File: src/rtl/trigger_debounce_if.sv
// Button/trigger signal bundle between the debouncer and its environment.
// The slave side is the debouncer itself; the master side drives the raw
// button and observes the trigger/busy outputs.
interface trigger_debounce_if;
    logic btn_in;   // raw, asynchronous, bouncy button level
    logic trigger;  // one-cycle pulse per accepted press
    logic busy;     // high from the pulse until re-arm completes

    modport master (output btn_in, input trigger, input busy);
    modport slave  (input btn_in, output trigger, output busy);
endinterface

File: src/rtl/trigger_debounce.sv
// Debounced single-shot trigger: synchronises a bouncy button, qualifies a
// stable press, fires one pulse, holds off for a full counter run and then
// waits for a stable release before accepting the next press.
module trigger_debounce #(
    parameter int DEBOUNCE_CYCLES = 4,   // 1..255
    parameter int HOLDOFF_CYCLES  = 11   // 1..255
) (
    input  logic              clk,
    input  logic              rst_n,
    trigger_debounce_if.slave bus
);

    typedef enum logic [2:0] {
        IDLE    = 3'd0,
        PRESS   = 3'd1,
        FIRE    = 3'd2,
        HOLD    = 3'd3,
        RELEASE = 3'd4
    } state_t;

    // Terminal counts; the parameter range keeps both within 8 bits.
    localparam logic [7:0] DEB_LAST  = 8'(DEBOUNCE_CYCLES - 1);
    localparam logic [7:0] HOLD_LAST = 8'(HOLDOFF_CYCLES - 1);

    logic   s1_q, btn_s_q;
    state_t state_q, state_d;
    logic [7:0] cnt_q, cnt_d;

    // Two-flop synchroniser; the FSM only ever looks at btn_s_q.
    always_ff @(posedge clk or negedge rst_n) begin
        if (!rst_n) begin
            s1_q    <= 1'b0;
            btn_s_q <= 1'b0;
        end else begin
            s1_q    <= bus.btn_in;
            btn_s_q <= s1_q;
        end
    end

    // State and shared down-path counter registers.
    always_ff @(posedge clk or negedge rst_n) begin
        if (!rst_n) begin
            state_q <= IDLE;
            cnt_q   <= 8'd0;
        end else begin
            state_q <= state_d;
            cnt_q   <= cnt_d;
        end
    end

    // Next-state logic; the counter is cleared on every state entry.
    always_comb begin
        state_d = state_q;
        cnt_d   = cnt_q;
        case (state_q)
            IDLE: begin
                if (btn_s_q) begin
                    state_d = PRESS;
                    cnt_d   = 8'd0;
                end
            end
            PRESS: begin
                if (!btn_s_q) begin
                    // Bounce: restart qualification from scratch.
                    state_d = IDLE;
                    cnt_d   = 8'd0;
                end else if (cnt_q == DEB_LAST) begin
                    state_d = FIRE;
                    cnt_d   = 8'd0;
                end else begin
                    cnt_d = cnt_q + 8'd1;
                end
            end
            FIRE: begin
                state_d = HOLD;
                cnt_d   = 8'd0;
            end
            HOLD: begin
                // Input ignored; a press started here is absorbed by RELEASE.
                if (cnt_q == HOLD_LAST) begin
                    state_d = RELEASE;
                    cnt_d   = 8'd0;
                end else begin
                    cnt_d = cnt_q + 8'd1;
                end
            end
            RELEASE: begin
                if (btn_s_q) begin
                    cnt_d = 8'd0;
                end else if (cnt_q == DEB_LAST) begin
                    state_d = IDLE;
                    cnt_d   = 8'd0;
                end else begin
                    cnt_d = cnt_q + 8'd1;
                end
            end
            default: begin
                // Unused encodings recover to IDLE.
                state_d = IDLE;
                cnt_d   = 8'd0;
            end
        endcase
    end

    // Outputs decode the state register only, so they cannot glitch.
    assign bus.trigger = (state_q == FIRE);
    assign bus.busy    = (state_q == FIRE) || (state_q == HOLD) || (state_q == RELEASE);

endmodule

File: src/flat_wrapper.sv
// flat-port wrapper written by rule: the top's interface ports become plain ports
module trigger_debounce_flat 
#(
    parameter int DEBOUNCE_CYCLES = 4,            
    parameter int HOLDOFF_CYCLES  = 11            
)
  (clk, rst_n, bus_btn_in, bus_trigger, bus_busy);
  trigger_debounce_if bus_i ();
  input  logic clk;
  input  logic rst_n;
  input wire logic [$bits(bus_i.btn_in)-1:0] bus_btn_in;
  output wire logic [$bits(bus_i.trigger)-1:0] bus_trigger;
  output wire logic [$bits(bus_i.busy)-1:0] bus_busy;
  assign bus_i.btn_in = bus_btn_in;
  assign bus_trigger = bus_i.trigger;
  assign bus_busy = bus_i.busy;
  trigger_debounce #(.DEBOUNCE_CYCLES(DEBOUNCE_CYCLES), .HOLDOFF_CYCLES(HOLDOFF_CYCLES)) u_core (.clk(clk), .rst_n(rst_n), .bus(bus_i));
endmodule
File: config.mk
export PLATFORM = asap7
export DESIGN_NAME = trigger_debounce_flat
export DESIGN_NICKNAME = d
export VERILOG_FILES = /design/src/rtl/trigger_debounce_if.sv /design/src/rtl/trigger_debounce.sv /design/src/flat_wrapper.sv
export SDC_FILE = /design/constraint.sdc
export NUM_CORES = 1
export LEC_CHECK = 0
export ABC_CLOCK_PERIOD_IN_PS = 195
export BUFFER_PORTS_ARGS = -buffer_cell BUFx2_ASAP7_75t_R
export CORE_ASPECT_RATIO = 0.5
export CORE_MARGIN = 0.5
export CORE_UTILIZATION = 30
export CORNER = BC
export CTS_BUF_LIST = BUFx8_ASAP7_75t_R
export CTS_CLUSTER_SIZE = 16
export DETAILED_ROUTE_END_ITERATION = 10
export REMOVE_ABC_BUFFERS = 1
export SYNTH_ARGS = -nofsm -noshare
export SYNTH_HDL_FRONTEND = slang
export SYNTH_SLANG_ARGS = --single-unit
File: constraint.sdc
# times in ps, capacitances in fF
create_clock -name clk -period 195 [get_ports clk]
set_input_delay 19.5 -clock clk [delete_from_list [all_inputs] [get_ports clk]]
set_output_delay 19.5 -clock clk [all_outputs]
set_load 3 [all_outputs]
==> results.json, run 1 <==
{
  "critPathSlowestCell": "DFFASRHQNx1_ASAP7_75t_R",
  "finalSetupViolations": 0,
  "power.static_leakage_nw": 8.62,
  "timing.final.crit_share_pct": 97.7,
  "number_of_failing_hold_endpoints_at_the_final_stage": 0,
  "post-synth-top-area-fraction_pct": 39.6,
  "sequential_cell_area_um2": 4.93,
  "crit_path_frequent_cell": "OR3x2_ASAP7_75t_R",
  "area_growth_syn_to_layout_pct": 25.1,
  "drt-initial-drc-count": 13,
  "insertedDiodeCount": 0,
  "timing.critical_path.required_ps": 223,
  "period_needed_ps": 190,
  "worstSetupEndpoint": "u_core.cnt_q[7]$_DFFE_PN0P_",
  "die-width_um": 10.1,
  "cp_startpoint_kind": "flop",
  "ys_async_sr_fraction_pct": 100,
  "unrepaired_setup_endpoints_after_global_routing": "false",
  "num_rows": 16,
  "clock_tree.root_cell": "BUFx8_ASAP7_75t_R",
  "grt_use_m4_pct": 1.85,
  "detailroute.via_count": 984,
  "pre_cts_ws_ps": 6.21,
  "fillCellCount": 211,
  "grt_pass1_wl_um": 390,
  "setup.worst_path.end_class": "flop",
  "fin_tns_setup_ps": 0,
  "placedInstanceArea_um2": 14.8,
  "max-clock-path-buffers": 2,
  "m2_usage_pct": 12.7,
  "layout-drive-gt1-share_pct": 36.1,
  "arrival_ps": 219,
  "detail_route.first_pass.iterations": 2,
  "maxSlewViolCount": 0,
  "floorplan.die_area_um2": 56.2,
  "setup_ws_ps": 4.56,
  "synth.yosys.warnings": 1,
  "yosys-top-cells-area": "DFFASRHQNx1_ASAP7_75t_R (40%), NAND2x1_ASAP7_75t_R (7.0%), AOI22x1_ASAP7_75t_R (5.9%)",
  "max-vdd-ir-drop_uv": 6680,
  "hold_path_class": "input pin to async pin",
  "syn_avg_cell_area_um2": 0.134,
  "ys.flop_type": "DFFASRHQNx1_ASAP7_75t_R",
  "rr_startpoint": "u_core.cnt_q[1]$_DFFE_PN0P_",
  "portbufs": 4,
  "initial_core_util_pct": 32.0,
  "maxCapViolCount": 0,
  "timing_worst_setup_path_type": "flop to flop",
  "library_cell_with_the_highest_instance_count_after_synthesis": "DFFASRHQNx1_ASAP7_75t_R",
  "drt_via_density": 6.39,
  "finished_layout_cell_area_um2": 15.6,
  "final_util_pct": 40.0,
  "number_of_nets_at_the_end_of_the_flow": 126,
  "critical-path-max-stage-delay_ps": 50,
  "cts.sinks": 13,
  "critical_path.reg2reg.endpoint": "u_core.cnt_q[7]$_DFFE_PN0P_",
  "outcome": "complete, no violations",
  "grtUsagem3_pct": 12.0,
  "synth_seq_cells": 13,
  "r2r_cells": 5,
  "finalClockSkew_ps": 0.919,
  "clock_tree_from_tritoncts": "done",
  "reg2reg_slack_ps": 5,
  "gp_routability_congestion": 0.534,
  "cp_cell_sequence": "OR3x2 -> OR3x2 -> OR4x1 -> OR2x2 -> OA211x2",
  "clock.fmax_ghz": 5.25,
  "antenna_left": 0,
  "grt_max_degree": 14,
  "cts_buffers": 3,
  "htreeDepth": 1,
  "path_clk_slew_ps": 10,
  "die_h_um": 5.56,
  "worstMarginPinSlew_ps": 57.4,
  "count_of_boundary_i_o_pins": 5,
  "powerDensity_nw_per_um2": 28800,
  "global_route.overflow_total": 0,
  "clk-insertion-delay-late_ps": 33,
  "grt_most_used_layer": "M2",
  "crit_start": "u_core.cnt_q[1]$_DFFE_PN0P_",
  "grt_use_total_pct": 5.71,
  "syn-instance-count": 93,
  "synthTopCellsByCount": "DFFASRHQNx1_ASAP7_75t_R (13), INVx1_ASAP7_75t_R (11), NAND2x1_ASAP7_75t_R (10)",
  "drc_errors": 0,
  "critical_path.max_fanout": 4,
  "dp.final_hpwl_um": 174,
  "detail_route.wl_per_cell_um": 1.51,
  "multi_input_logic_area_um2": 6.46,
  "timing.max_slew.rel_slack_pct": 82.1,
  "synth_sequential_area_ratio_pct": 39.6,
  "first_global_vias": 865,
  "ys_types": 27,
  "placeable_core_region_um2": 39.0,
  "yosys.area.top_type": "DFFASRHQNx1_ASAP7_75t_R",
  "routed_wl_um": 232,
  "synth_area_um2": 12.5
}
==> flip-flops by register name, summed over array words and instances, names as in the netlist <==
register,flops
u_core.cnt_q,8
u_core.state_q,3
u_core.btn_s_q,1
u_core.s1_q,1
==> through the flow <==
| step | hold slack [ps] | power [mW] | instances |
|---|---|---|---|
| after global placement | 20.6 | 0.338 | 147 |
| after CTS | 2.21 | 0.450 | 154 |
| after floorplan | 2.60 | 0.279 | 99 |
| final | 1.46 | 0.449 | 154 |
| after global routing | 1.54 | 0.466 | 154 |
| after detailed placement | 20.6 | 0.338 | 147 |
==> layout by cell type, fill, tap and decap left out, drive strengths merged <==
cell,n
BUF,22
DFFASRHQN,13
TIEHI,13
INV,13
NAND2,10
OR3,9
AO21,7
AOI22,5
OR2,4
AND2,4
OA211,3
AND3,2
AND4,2
OR4,2
AND5,2
OA31,2
OA21,2
NOR2,2
AO22,1
OAI21,1
AO221,1
OA22,1
AO32,1
==> repair_timing <==
item | in CTS | in global routing
setup buffers | 0 | 0
hold buffers | 3 | 0
resized for setup | 0 | 0
endpoints found under the setup margin | 0 | 0
endpoints found under the hold margin | 14 | 0
==> power breakdown <==
group	switching [mW]	leakage, nW	internal (mW)	total (mW)
Clock	0.0385	0.489	0.0712	0.110
Sequential	0.0209	1.39	0.0959	0.117
Combinational	0.119	6.74	0.104	0.223
Total	0.178	8.62	0.271	0.449
==> area by class of cell <==
type	count	area share [%]
inverter	12	3.46
clock inverter	1	0.375
clock buffer	3	3.37
tie	13	3.65
timing repair buffer	19	10.0
multi-input combinational	61	41.5
sequential	13	31.6
tap	32	5.99
==> kinds of logic after synthesis <==
group / count (synthesis) / share of synthesized area [%]
AND/OR/NAND/NOR: 37 / 27.9
AO/OA/AOI/OAI: 24 / 24.0
buffers and inverters: 18 / 8.20
flip-flops: 13 / 39.6
other: 1 / 0.351
==> layer usage <==
metal	wire length (um)	vias up
M1	-	369
M2	93	559
M3	118	50
M4	16	6
M5	3	0
M6	0	0
M7	0	-
==> worst max-delay path, delay by kind of cell, from the launching register on <==
kind             cells  cell delay [ps]
AND/OR/NAND/NOR      4              109
AO/OA/AOI/OAI        1               26
flip-flops           1               50
==> worst min path at each step <==
stage	start	to	slack, ps	depth (start not counted)
finish	rst_n	u_core.cnt_q[0]$_DFFE_PN0P_	1	2
global route	rst_n	u_core.cnt_q[2]$_DFFE_PN0P_	2	2
CTS	rst_n	u_core.cnt_q[0]$_DFFE_PN0P_	2	2
detailed placement	bus_btn_in	u_core.s1_q$_DFF_PN0_	21	1
global placement	bus_btn_in	u_core.s1_q$_DFF_PN0_	21	1
floorplan	rst_n	u_core.btn_s_q$_DFF_PN0_	3	0
Power figures use the tool's default switching activity.
==> inputs of run 2 (changes only) <==
- CORE_ASPECT_RATIO: 0.5 -> not set
- CORE_UTILIZATION: 30 -> 56
- PLACE_DENSITY: not set -> 0.79
==> results.json, run 2 (same netlist as run 1, synthesis figures left out) <==
{
  "worst-path-stages": 5,
  "timing.max_slew.rel_slack_pct": 84.4,
  "power.share.switching_pct": 39.7,
  "crit_path_frequent_cell": "OR3x2_ASAP7_75t_R",
  "outcome": "complete, no violations",
  "clock_tree_from_tritoncts": "done",
  "clock.fmax_ghz": 5.25,
  "die_h_um": 5.72,
  "cp_startpoint_kind": "flop",
  "floorplan.die_area_um2": 32.7,
  "count_of_boundary_i_o_pins": 5,
  "fillCellCount": 111,
  "largest_register_ff_count": 8,
  "powerDensity_nw_per_um2": 28700,
  "max-clock-path-buffers": 2,
  "unrepaired_setup_endpoints_after_global_routing": "false",
  "final_util_pct": 72.8,
  "initial_core_util_pct": 58.4,
  "finalSetupViolations": 0,
  "placedCellCount": 148,
  "num_rows": 17,
  "cp_cell_sequence": "OR3x2 -> OR3x2 -> OR4x1 -> OR2x2 -> OA211x2",
  "htreeDepth": 1,
  "routed_wl_um": 220,
  "area_growth_syn_to_layout_pct": 24.7,
  "detail_route.first_pass.iterations": 3,
  "switchingPower_mw": 0.176,
  "grt_pass1_wl_um": 366,
  "largest-register": "u_core.cnt_q",
  "post_cts_resize_count": 0,
  "path_clk_slew_ps": 10,
  "cp_num_buf_inv": 0,
  "crit_path_max_delay_family": "simple AND/OR/NAND/NOR gates",
  "power.static_leakage_nw": 8.49,
  "global_route.overflow_total": 0,
  "cts.sinks": 13,
  "critical-path-max-stage-delay_ps": 48,
  "die-width_um": 5.72,
  "drt-initial-drc-count": 2,
  "detail_route.wl_per_cell_um": 1.42,
  "post_cts_setup_repair_buffer_count": 0,
  "drc_errors": 0,
  "gp_routability_congestion": 0.493,
  "reg2reg_slack_ps": 4,
  "maxCapViolCount": 0,
  "setup.worst_path.end_class": "flop",
  "antenna_left": 0,
  "internal-power_mw": 0.268,
  "clk-insertion-delay-late_ps": 33,
  "critical_path.max_fanout": 4,
  "timing_worst_setup_path_type": "flop to flop",
  "pre_cts_ws_ps": 7.72,
  "power.share.combinational_pct": 51.4,
  "wire_length_on_m3_um": 120,
  "timing.critical_path.required_ps": 223,
  "share_clk_of_total_power_pct": 23.8,
  "clock_tree.root_cell": "BUFx8_ASAP7_75t_R",
  "fin_cells": 155,
  "insertedDiodeCount": 0,
  "maxSlewViolCount": 0,
  "timing.final.crit_share_pct": 97.7,
  "routed_length_on_m2_um": 84,
  "first_global_vias": 877,
  "placedInstanceArea_um2": 14.7,
  "finalClockSkew_ps": 1.04,
  "reg.largest.list": "u_core.cnt_q (8), u_core.state_q (3)",
  "portbufs": 4,
  "dp.final_hpwl_um": 161,
  "arrival_ps": 219,
  "wl_m4_um": 13,
  "grt_use_total_pct": 8.76,
  "hold_path_class": "input pin to async pin",
  "max-vdd-ir-drop_uv": 8520,
  "power.share.sequential_pct": 24.7,
  "period_needed_ps": 191,
  "finalPower_mw": 0.445,
  "layout-drive-gt1-share_pct": 34.7,
  "most_frequent_cells_in_the_layout": "DFFASRHQNx1_ASAP7_75t_R (13), TIEHIx1_ASAP7_75t_R (13), INVx1_ASAP7_75t_R (12)",
  "worstMarginPinSlew_ps": 50.1,
  "number_of_failing_hold_endpoints_at_the_final_stage": 0,
  "rr_startpoint": "u_core.cnt_q[2]$_DFFE_PN0P_",
  "grt_max_degree": 14,
  "critPathSlowestCell": "DFFASRHQNx1_ASAP7_75t_R",
  "finished_layout_cell_area_um2": 15.5,
  "drt_via_density": 5.97,
  "r2r_cells": 5,
  "postCtsHoldBufs": 3,
  "placeable_core_region_um2": 21.3,
  "cts_buffers": 3,
  "critical_path.reg2reg.endpoint": "u_core.cnt_q[7]$_DFFE_PN0P_",
  "setup_ws_ps": 4.41,
  "number_of_nets_at_the_end_of_the_flow": 125,
  "detailroute.via_count": 925
}
run 2: changes by cell type in the layout (fill, tap and decap cells not counted), sizes merged:
cell  previous run  this run
BUF             22        21
run 2: power by group through the flow:
| stage | registers (mW) | clock network, mW | logic, mW |
|---|---|---|---|
| finish | 0.110 | 0.106 | 0.229 |
| global route | 0.111 | 0.109 | 0.236 |
| CTS | 0.110 | 0.106 | 0.227 |
| detailed placement | 0.111 | 0 | 0.223 |
| global placement | 0.111 | 0 | 0.221 |
| floorplan | 0.125 | 0 | 0.153 |
run 2: worst max path at each step:
stage                                             end  slack [ps]                     startpoint
after floorplan           u_core.cnt_q[6]$_DFFE_PN0P_          -5  u_core.state_q[1]$_DFFE_PN0P_
after global placement    u_core.cnt_q[7]$_DFFE_PN0P_          11    u_core.cnt_q[2]$_DFFE_PN0P_
after detailed placement  u_core.cnt_q[7]$_DFFE_PN0P_           8    u_core.cnt_q[2]$_DFFE_PN0P_
after CTS                 u_core.cnt_q[7]$_DFFE_PN0P_           7    u_core.cnt_q[2]$_DFFE_PN0P_
after global routing      u_core.cnt_q[7]$_DFFE_PN0P_           1    u_core.cnt_q[2]$_DFFE_PN0P_
final                     u_core.cnt_q[7]$_DFFE_PN0P_           4    u_core.cnt_q[2]$_DFFE_PN0P_
run 2: routing by layer:
metal	part of all wire [%]	vias up	GRT usage, %
M1	-	367	-
M2	38	511	20.2
M3	55	42	18.5
M4	5.9	5	1.77
M5	0.91	0	2.09
M6	0	0	0
M7	0	-	0
run 2: layout make-up:
type                       instances  area (um^2)  share of cell area (%)
tap                               34        0.991                    6.38
tie                               13        0.569                    3.66
sequential                        13         4.93                    31.7
inverter                          12        0.539                    3.47
clock inverter                     1       0.0437                   0.282
clock buffer                       3        0.525                    3.38
timing repair buffer              18         1.47                    9.48
multi-input combinational         61         6.46                    41.6
run 2: stage by stage:
| step | TNS, ps | hold WS [ps] |
|---|---|---|
| 2_1_floorplan | -14.0 | 2.60 |
| 3_3_place_gp | 0 | 20.7 |
| 3_5_place_dp | 0 | 20.6 |
| 4_1_cts | 0 | 1.43 |
| 5_1_grt | 0 | 1.98 |
| 6_report | 0 | 0.450 |
